### config.mk
export PLATFORM = ihp-sg13g2
export DESIGN_NAME = dmem_arbiter
export DESIGN_NICKNAME = d
export VERILOG_FILES = /design/src/rtl/dmem_arbiter.sv
export SDC_FILE = /design/constraint.sdc
export NUM_CORES = 1
export LEC_CHECK = 0
export BUFFER_PORTS_ARGS = -buffer_cell sg13g2_buf_2
export CAP_MARGIN = 25
export CORE_MARGIN = 20
export CORE_UTILIZATION = 33
export CTS_BUF_LIST = sg13g2_buf_8
export DETAILED_ROUTE_END_ITERATION = 8
export PLACE_DENSITY = 0.89
export SLEW_MARGIN = 20
export SYNTH_ARGS = -nofsm -noshare
export SYNTH_HDL_FRONTEND = slang
export SYNTH_SLANG_ARGS = --single-unit
### constraint.sdc
create_clock -name clock -period 2.2 [get_ports clock]
set_input_delay 0.44 -clock clock [delete_from_list [all_inputs] [get_ports clock]]
set_output_delay 0.44 -clock clock [all_outputs]
set_load 0.005 [all_outputs]
### src/rtl/dmem_arbiter.sv
// rtl/dmem_arbiter.sv - processor/debug arbiter for a single-port data memory
// Round-robin in IDLE; LOCK gives the debug port a bounded burst of priority grants.
module dmem_arbiter #(
  parameter int ADDR_W   = 12,
  parameter int DATA_W   = 32,
  parameter int LOCK_MAX = 16
) (
  input  logic              clock,
  input  logic              reset,
  input  logic              p_req,
  input  logic              p_wren,
  input  logic [ADDR_W-1:0] p_addr,
  input  logic [DATA_W-1:0] p_data,
  output logic              p_gnt,
  output logic              p_rvalid,
  output logic [DATA_W-1:0] p_q,
  input  logic              d_req,
  input  logic              d_wren,
  input  logic              d_lock,
  input  logic [ADDR_W-1:0] d_addr,
  input  logic [DATA_W-1:0] d_data,
  output logic              d_gnt,
  output logic              d_rvalid,
  output logic [DATA_W-1:0] d_q,
  output logic [ADDR_W-1:0] mem_addr,
  output logic [DATA_W-1:0] mem_data,
  output logic              mem_wren,
  input  logic [DATA_W-1:0] mem_q
);

  typedef enum logic {S_IDLE = 1'b0, S_LOCK = 1'b1} state_t;

  localparam logic [7:0] LMAX = 8'(LOCK_MAX);

  state_t      r_state, w_state_nxt;
  logic        r_lg, w_lg_nxt;
  logic [7:0]  r_lcnt, w_lcnt_nxt;
  logic        r_p_rvalid, r_d_rvalid;
  logic        w_p_gnt, w_d_gnt;

  always_ff @(posedge clock or posedge reset) begin
    if (reset) begin
      r_state    <= S_IDLE;
      r_lg       <= 1'b1;
      r_lcnt     <= 8'd0;
      r_p_rvalid <= 1'b0;
      r_d_rvalid <= 1'b0;
    end else begin
      r_state    <= w_state_nxt;
      r_lg       <= w_lg_nxt;
      r_lcnt     <= w_lcnt_nxt;
      r_p_rvalid <= w_p_gnt & ~p_wren;
      r_d_rvalid <= w_d_gnt & ~d_wren;
    end
  end

  always_comb begin
    w_state_nxt = r_state;
    w_lg_nxt    = r_lg;
    w_lcnt_nxt  = r_lcnt;
    if (w_p_gnt) begin
      w_lg_nxt = 1'b0;
    end else if (w_d_gnt) begin
      w_lg_nxt = 1'b1;
    end
    case (r_state)
      S_IDLE: begin
        // A one-grant burst limit is already exhausted by the entry grant.
        if (w_d_gnt && d_lock && (LMAX > 8'd1)) begin
          w_state_nxt = S_LOCK;
          w_lcnt_nxt  = 8'd1;
        end
      end
      S_LOCK: begin
        if (!d_lock) begin
          w_state_nxt = S_IDLE;
          w_lcnt_nxt  = 8'd0;
        end else if (w_d_gnt) begin
          if ((r_lcnt + 8'd1) >= LMAX) begin
            w_state_nxt = S_IDLE;
            w_lcnt_nxt  = 8'd0;
            w_lg_nxt    = 1'b1;
          end else begin
            w_lcnt_nxt = r_lcnt + 8'd1;
          end
        end
      end
      default: begin
        w_state_nxt = S_IDLE;
        w_lcnt_nxt  = 8'd0;
      end
    endcase
  end

  always_comb begin
    w_p_gnt = 1'b0;
    w_d_gnt = 1'b0;
    if (!reset) begin
      if (r_state == S_LOCK) begin
        w_d_gnt = d_req;
        w_p_gnt = p_req & ~d_req;
      end else if (p_req && d_req) begin
        w_p_gnt = r_lg;
        w_d_gnt = ~r_lg;
      end else begin
        w_p_gnt = p_req;
        w_d_gnt = d_req;
      end
    end
  end

  always_comb begin
    mem_addr = '0;
    mem_data = '0;
    mem_wren = 1'b0;
    if (w_p_gnt) begin
      mem_addr = p_addr;
      mem_data = p_data;
      mem_wren = p_wren;
    end else if (w_d_gnt) begin
      mem_addr = d_addr;
      mem_data = d_data;
      mem_wren = d_wren;
    end
  end

  assign p_gnt    = w_p_gnt;
  assign d_gnt    = w_d_gnt;
  assign p_rvalid = r_p_rvalid;
  assign d_rvalid = r_d_rvalid;
  assign p_q      = mem_q;
  assign d_q      = mem_q;

endmodule

==> results of run 1 <==
## power groups by stage
stage | clock (mW) | combinational [mW] | sequential [mW]
floorplan | 0 | 0.119 | 0.220
global placement | 0 | 0.196 | 0.222
detailed placement | 0 | 0.200 | 0.222
CTS | 0.141 | 0.201 | 0.221
global route | 0.146 | 0.219 | 0.222
finish | 0.139 | 0.200 | 0.221
## path summary, 6_finish.rpt
kind,startpoint,end,slack (ns)
max,reset,mem_data[29],0.33
min,r_lcnt[3],r_state,0.32
max reg2reg,r_state,r_lcnt[3],1.04
min reg2reg,r_lcnt[3],r_state,0.32
max in group asynchronous,reset,r_lg,1.45
min in group asynchronous,reset,p_rvalid,0.73
## placed cells by master, fill, tap and decap left out, drive strengths merged, types with 3 or more instances in the layout
master    n
buf     165
inv      50
a22oi    46
dfrbpq    8
a21oi     6
nor2      5
o21ai     5
nand3b    3
nand2     3
nor2b     3
## flip-flops by register name (all words and copies together), names as in the netlist
| signal | count |
|---|---|
| r_lcnt | 4 |
| d_rvalid | 1 |
| p_rvalid | 1 |
| r_lg | 1 |
| r_state | 1 |
## metrics by stage
step           hold slack [ns]  area (um^2)   util  total power [mW]  worst slack (ns)
2_1_floorplan            0.279         2180      -             0.339             0.814
3_3_place_gp             0.297         2940  0.483             0.418             0.377
3_5_place_dp             0.311         2940  0.483             0.422             0.338
4_1_cts                  0.312         3020  0.495             0.563             0.335
5_1_grt                  0.338         3020  0.495             0.587             0.227
6_report                 0.318         3020  0.495             0.560             0.335
## worst reg2reg max path, delay by kind of cell, from the launching register on
kind,cells,stage delay (ns)
AND/OR/NAND/NOR,3,0.26
buffers and inverters,2,0.33
flip-flops,1,0.22
AO/OA/AOI/OAI,1,0.21
## cell type report
cell class | instances | area, um^2 | area share
Clock buffer | 3 | 70.8 | 0.0235
Timing Repair Buffer | 162 | 1460 | 0.484
Multi-Input combinational cell | 80 | 820 | 0.272
Inverter | 50 | 272 | 0.0903
Sequential cell | 8 | 392 | 0.130
## layer usage
layer	part of all wire	vias to the layer above	track usage
Metal5	0	-	0
Metal4	0.039	0	0.0125
Metal3	0.36	56	0.0985
Metal2	0.60	673	0.205
Metal1	-	823	-
## logic make-up after synthesis
family,after synthesis,share of synthesized area
and+or+nand+nor,22,0.0942
buffers and inverters,127,0.444
DFF,8,0.180
AOI/OAI and AO/OA,58,0.282
==> results_dict.tcl, run 1 <==
set metrics [dict create \
    status "finished, final reports clean" \
    die_y_um 121 \
    cts_setup_buffers 0 \
    drtPass1Iterations 4 \
    min_path_cells 1 \
    p_per_area_nw_per_um2 186 \
    grt_pass1_vias 1568 \
    cp_num_buf_inv 5 \
    synth_common_cells "buf_1, inv_1, a22oi_1" \
    synthCells 215 \
    die_w_um 121 \
    wl_metal4_um 328 \
    rr_worst_depth 6 \
    synth.area.top_cells "a22oi_1, buf_1, dfrbpq_1" \
    crit_cells 8 \
    wl_metal3_mm 3.04 \
    cts_buffers 3 \
    max_cap_viol_count 0 \
    nets 432 \
    antenna_found_initial 0 \
    post_cts_resized 0 \
    num_antenna_cells 0 \
    critical_path_class "in2out" \
    seq_power_share 0.394 \
    cpPeakStageDelay_ns 0.22 \
    p_int_uw 424 \
    p_leak_nw 211 \
    avgSynthCellArea_um2 10.1 \
    cp_data_arrival_time_ns 1.43 \
    grt_pass1_wl_mm 11.7 \
    drtAntennaViolNets 0 \
    maxSlewHeadroom 0.907 \
    overflow 0 \
    via_per_inst 5.12 \
    stdcell_count 303 \
    drt-metal2-wl_mm 4.99 \
    switching_share 0.243 \
    die_area_um2 14700 \
    synth.most_common_cell "buf_1" \
    irDropWorstVdd_uv 918 \
    hold_class "reg2reg" \
    synth.distinct_cells 20 \
    start_util 0.357 \
    gp_congestion 0.572 \
    cts_root_buf "buf_8" \
    pwr-share-comb 0.357 \
    clock_power_share 0.249 \
    ys_ff_latch 8 \
    rsz0062_at_grt "false" \
    tap_cells 0 \
    layout-drive-gt1-share 0.505 \
    ios 240 \
    setup_tns_ns 0 \
    grt_use_total 0.0751 \
    grt_max_degree 9 \
    setup_viol 0 \
    cts_buffer_depth 2 \
    post-route-drc-count 0 \
    synth_area_leader_cell "a22oi_1" \
    wire_per_inst_um 27.6 \
    fp-row-count 20 \
    insertion_delay_ns 0.12 \
    critical_path.max_fanout 7 \
    first_iter_violations 58 \
    fanout_violations 0 \
    clkTransAtPathRegs_ns 0.02 \
    fmax_mhz 536 \
    crit_family "buffers and inverters" \
    totalWireLength_mm 8.36 \
    synth_top_area_share 0.229 \
    numPortBuffers 143 \
    numPlacedInstances 300 \
    routed-via-count 1552 \
    hold_viol 0 \
    layout_min_cycle_time_ns 1.87 \
    fin_skew_ns 0.000560 \
    cts_sinks 8 \
    p_sw_uw 136 \
    period_share 0.848 \
    worst_pin_slew_ns 0.234 \
    cp-end-kind "output pin" \
    synth_ff_type "dfrbpq_1" \
    cts_hold_buf 0 \
    ys_seq_area_frac 0.180 \
    crit_slowest_cell "a21oi_1" \
    syn_nets 342 \
    cts_tree "done" \
    synth_area_um2 2180 \
    slew_violations 0 \
    cp-start-kind "primary input" \
    crit_chain "buf_2, nand2b_1, a21oi_1, buf_1, buf_1, a22oi_1, inv_1, buf_2" \
    core_um2 6100 \
    h-tree-depth 1 \
    hpwl_mm 7.52 \
    nFillCells 391 \
    yosys_warnings 1 \
    crit_required_ns 1.76 \
    area_growth_pct 38.4 \
]
Note: power is estimated with default switching activity, not from simulation.
==> inputs of run 2 (changes only) <==
--- a/config.mk
+++ b/config.mk
@@ -5,13 +5,14 @@
 export SDC_FILE = /design/constraint.sdc
 export NUM_CORES = 1
 export LEC_CHECK = 0
+export ABC_AREA = 1
 export BUFFER_PORTS_ARGS = -buffer_cell sg13g2_buf_2
 export CAP_MARGIN = 25
 export CORE_MARGIN = 20
-export CORE_UTILIZATION = 33
+export CORE_UTILIZATION = 30
 export CTS_BUF_LIST = sg13g2_buf_8
 export DETAILED_ROUTE_END_ITERATION = 8
-export PLACE_DENSITY = 0.89
+export PLACE_DENSITY = 0.79
 export SLEW_MARGIN = 20
 export SYNTH_ARGS = -nofsm -noshare
 export SYNTH_HDL_FRONTEND = slang
==> constraint.sdc (replaced) <==
create_clock -name clock -period 1.5 [get_ports clock]
set_input_delay 0.3 -clock clock [delete_from_list [all_inputs] [get_ports clock]]
set_output_delay 0.3 -clock clock [all_outputs]
set_load 0.005 [all_outputs]
==> results_dict.tcl, run 2 <==
set metrics [dict create \
    setup_tns_ns 0 \
    min_path_cells 2 \
    hpwl_mm 7.47 \
    cts_root_buf "buf_8" \
    hold_viol 0 \
    core_um2 7930 \
    die_y_um 132 \
    reg2reg_to "r_lcnt[3]" \
    layout_commonest_cell "buf_2" \
    final_cell_mix "buf_2, inv_1, o21ai_1, nand2_1, nand2_2" \
    start_util 0.317 \
    synth.most_common_cell "buf_1" \
    routed-via-count 1677 \
    synth_comb_area_leader "buffers and inverters" \
    synthXorXnorAreaFrac 0.00578 \
    crit_required_ns 1.20 \
    avgSynthCellArea_um2 9.55 \
    maxSlewHeadroom 0.881 \
    synth.mux.area_fraction 0 \
    cts_sinks 8 \
    ios 240 \
    critical_path_class "in2out" \
    synth_area_leader_cell "buf_1" \
    largest_register_ffs 4 \
    nets 483 \
    num_antenna_cells 0 \
    synth_top_area_share 0.188 \
    grt_max_degree 9 \
    grt_pass1_wl_mm 12.0 \
    irDropWorstVdd_uv 3930 \
    r2r_setup_slack_ns 0.59 \
    rsz0062_at_grt "false" \
    first_iter_violations 66 \
    area_growth_pct 34.5 \
    die_w_um 132 \
    layout_min_cycle_time_ns 1.38 \
    synth.area.top_cells "buf_1, o21ai_1, dfrbpq_1" \
    hp-start "p_wren" \
    cts_buffer_depth 2 \
    layout-drive-gt1-share 0.517 \
    post-route-drc-count 0 \
    drtAntennaViolNets 0 \
    yosys_warnings 1 \
    slew_violations 0 \
    hold_class "in2reg" \
    critical_path.max_fanout 8 \
    setup_viol 0 \
    synthCells 263 \
    fmax_mhz 724 \
    synth_ff_type "dfrbpq_1" \
    fin_skew_ns 0.000549 \
    fanout_violations 0 \
    p_leak_nw 302 \
    cts_tree "done" \
    grt_use_total 0.0629 \
    synth.distinct_cells 20 \
    synth_compound_area_frac 0.181 \
    status "finished, final reports clean" \
    top_register "r_lcnt" \
    h-tree-depth 1 \
    max_cap_viol_count 0 \
    gp_congestion 0.611 \
    via_per_inst 4.74 \
    cts_buffers 3 \
    cp-start-kind "primary input" \
    wire_per_inst_um 23.6 \
    hold_path_end "p_rvalid" \
    antenna_found_initial 0 \
    tap_cells 0 \
    cp_data_arrival_time_ns 1.08 \
    worst_r2r_startpoint "r_state" \
    die_area_um2 17300 \
    drtPass1Iterations 4 \
    rr_worst_depth 6 \
    numPortBuffers 143 \
    worst_pin_slew_ns 0.298 \
    grt_pass1_vias 1627 \
    p_per_area_nw_per_um2 266 \
    fp-row-count 23 \
    synth_area_um2 2510 \
    fin_util 0.426 \
    syn_nets 390 \
    totalWireLength_mm 8.35 \
    clkTransAtPathRegs_ns 0.02 \
    synthSimpleGateAreaFrac 0.261 \
    period_share 0.921 \
    synth_common_cells "buf_1, inv_1, o21ai_1" \
    ys_ff_latch 8 \
    overflow 0 \
    insertion_delay_ns 0.12 \
    holdWs_ns 0.299 \
    ys_seq_area_frac 0.156 \
    cp-end-kind "output pin" \
]
-- run 2: worst max path at each step --
stage | from | cells past startpoint | to | slack (ns)
6_report | reset | 9 | mem_data[21] | 0.12
5_1_grt | r_state | 10 | mem_addr[10] | 0.007
4_1_cts | r_state | 9 | mem_addr[6] | 0.03
3_5_place_dp | reset | 9 | mem_addr[6] | 0.08
3_3_place_gp | reset | 9 | mem_addr[5] | 0.09
2_1_floorplan | reset | 7 | mem_addr[0] | 0.32
-- run 2: logic make-up after synthesis --
logic type      Yosys count
buf+inv                 127
simple gates             77
compound gates           50
flops                     8
xor+xnor                  1
-- run 2: repair_timing --
item / in CTS / in global routing
gates resized for setup: 0 / 2
setup endpoints to repair: 0 / 30
hold endpoints to repair: 0 / 0
setup buffers: 0 / 1
hold buffers: 0 / 0
-- run 2: worst max-delay path, stage by stage --
cell	delay, ns
buf_2	0.06
inv_2	0.04
nand2_1	0.08
inv_1	0.04
nand2_1	0.07
buf_2	0.13
buf_2	0.14
o21ai_1	0.11
buf_2	0.10
-- run 2: layer usage --
| metal | vias up | wire [um] | global-route usage | part of all wire |
|---|---|---|---|---|
| Metal5 | - | 0 | 0 | 0 |
| Metal4 | 0 | 174 | 0.00190 | 0.021 |
| Metal3 | 38 | 3440 | 0.0941 | 0.41 |
| Metal2 | 725 | 4730 | 0.165 | 0.57 |
| Metal1 | 914 | - | - | - |
-- run 2: cell type report --
cell class | count | area, um^2
inverters | 53 | 296
multi-input cells | 128 | 1120
flip-flops and latches | 8 | 394
fillers | 547 | 4550
clock buffers | 3 | 70.8
repair buffers | 162 | 1500
-- run 2: power by group --
part / total [mW] / switching, mW / internal [mW]
combinational: 0.338 / 0.159 / 0.179
sequential: 0.359 / 0.0242 / 0.335
clock: 0.203 / 0.0561 / 0.147
total: 0.900 / 0.239 / 0.661
-- run 2: metrics by stage --
stage	instance area [um^2]	worst slack [ns]	power (mW)	std cells
after floorplan	2510	0.316	0.564	263
after global placement	3290	0.0916	0.687	350
after detailed placement	3290	0.0760	0.698	350
after CTS	3360	0.0319	0.902	353
after global routing	3380	0.00686	0.957	354
final	3380	0.118	0.900	354
==> inputs of run 3 (changes only) <==
--- a/config.mk
+++ b/config.mk
@@ -13,6 +13,7 @@
 export CTS_BUF_LIST = sg13g2_buf_8
 export DETAILED_ROUTE_END_ITERATION = 8
 export PLACE_DENSITY = 0.79
+export SETUP_SLACK_MARGIN = 0.5
 export SLEW_MARGIN = 20
 export SYNTH_ARGS = -nofsm -noshare
 export SYNTH_HDL_FRONTEND = slang
==> results_dict.tcl, run 3 (synthesis results as in run 2) <==
set metrics [dict create \
    status "finished, final reports clean" \
    cts_hold_buf 0 \
    core_um2 7930 \
    max_cap_viol_count 0 \
    drt-metal2-wl_mm 5.17 \
    clkTransAtPathRegs_ns 0.02 \
    num_antenna_cells 0 \
    first_iter_violations 75 \
    hold_viol 0 \
    numPortBuffers 143 \
    top_register "r_lcnt" \
    cts_root_buf "buf_8" \
    layout_commonest_cell "buf_2" \
    cts_buffer_depth 2 \
    gp_congestion 0.601 \
    layout_min_cycle_time_ns 1.35 \
    cp-end-kind "flip-flop" \
    tap_cells 0 \
    antenna_found_initial 0 \
    maxSlewHeadroom 0.935 \
    wl_metal4_um 77 \
    cpPeakStageDelay_ns 0.12 \
    crit_chain "buf_16, nand2_2, buf_2, buf_2, buf_1, buf_1, buf_1, buf_1, buf_1, buf_1, nand4_1, buf_2, buf_1, o21ai_1" \
    placed_area_um2 3430 \
    ios 240 \
    layout-drive-gt1-share 0.584 \
    largest_register_ffs 4 \
    holdWs_ns 0.308 \
    critical_path_class "in2reg" \
    cts_tree "done" \
    die_y_um 132 \
    crit_required_ns 1.48 \
    fanout_violations 0 \
    grt_use_total 0.0656 \
    post-route-drc-count 0 \
    p_leak_nw 268 \
    totalWireLength_mm 9.06 \
    drtPass1Iterations 4 \
    area_growth_pct 70.3 \
    insertion_delay_ns 0.12 \
    overflow 0 \
    slew_violations 0 \
    grt_pass1_wl_mm 12.6 \
    grt_max_degree 9 \
    fin_skew_ns 0.000994 \
    final_cell_mix "buf_2, inv_1, nand2_2, o21ai_1, buf_1" \
    wire_per_inst_um 23.5 \
    die_w_um 132 \
    cp-start-kind "primary input" \
    cp_data_arrival_time_ns 1.33 \
    pwr-share-comb 0.474 \
    rsz0062_at_grt "true" \
    p_sw_uw 285 \
    crit_top_cell "buf_1" \
    min_path_cells 2 \
    die_area_um2 17300 \
    p_int_uw 781 \
    wl_metal3_mm 3.79 \
    start_util 0.317 \
    setup_tns_ns 0 \
    seq_power_share 0.334 \
    drtAntennaViolNets 0 \
    hold_class "in2reg" \
    cts_sinks 8 \
    fp-row-count 23 \
    fmax_mhz 740 \
    cts_buffers 3 \
    routed-via-count 1815 \
    clock_power_share 0.192 \
    irDropWorstVdd_uv 5950 \
    switching_share 0.268 \
    fin_area_um2 4280 \
    grt_pass1_vias 1816 \
    hpwl_mm 7.40 \
    period_share 0.901 \
    nets 514 \
    critical_path.max_fanout 5 \
    h-tree-depth 1 \
    p_per_area_nw_per_um2 249 \
    setup_viol 0 \
    via_per_inst 4.71 \
    crit_slowest_cell "buf_2" \
    worst_pin_slew_ns 0.163 \
    rr_worst_depth 15 \
]
## run 3: timing repair
action                                  CTS  global route
endpoints found under the setup margin   52            52
pin swaps                                 8            11
cloned                                    0             0
setup buffers                            21             4
resized for setup                        42            26
## run 3: power groups by stage
stage / Clock (mW) / Sequential (mW) / Combinational (mW)
global route: 0.218 / 0.360 / 0.545
global placement: 0 / 0.358 / 0.345
detailed placement: 0 / 0.360 / 0.353
finish: 0.204 / 0.356 / 0.506
CTS: 0.207 / 0.357 / 0.445
floorplan: 0 / 0.354 / 0.219
## run 3: worst paths after layout
check	end	slack, ns	from
min	p_rvalid	0.31	p_wren
max in group asynchronous	p_rvalid	0.90	reset
max reg2reg	r_lcnt[2]	0.16	r_lg
min in group asynchronous	r_lcnt[2]	0.38	reset
max	r_state	0.15	p_req
min reg2reg	r_lcnt[3]	0.32	r_lcnt[3]
## run 3: critical path, delay by kind of cell
kind / cells / cell delay [ns]
simple gates: 2 / 0.13
buf+inv: 11 / 0.79
compound gates: 1 / 0.11
## run 3: area by class of cell
| class | instances | area (um^2) |
|---|---|---|
| Clock buffer | 3 | 70.8 |
| Fill cell | 488 | 3650 |
| Inverter | 53 | 325 |
| Multi-Input combinational cell | 128 | 1220 |
| Sequential cell | 8 | 396 |
| Timing Repair Buffer | 193 | 2270 |
## run 3: per-stage QoR
step	setup WS (ns)	util	total power, mW	instances
after floorplan	0.406	-	0.573	263
after global routing	0.0798	0.540	1.12	385
after CTS	0.203	0.506	1.01	381
after global placement	0.105	0.432	0.703	357
final	0.148	0.540	1.07	385
after detailed placement	0.0756	0.432	0.713	357
## run 3: layer usage
layer	GRT usage	part of all wire
Metal5	0	0.0025
Metal4	0.00217	0.0085
Metal3	0.103	0.42
Metal2	0.165	0.57
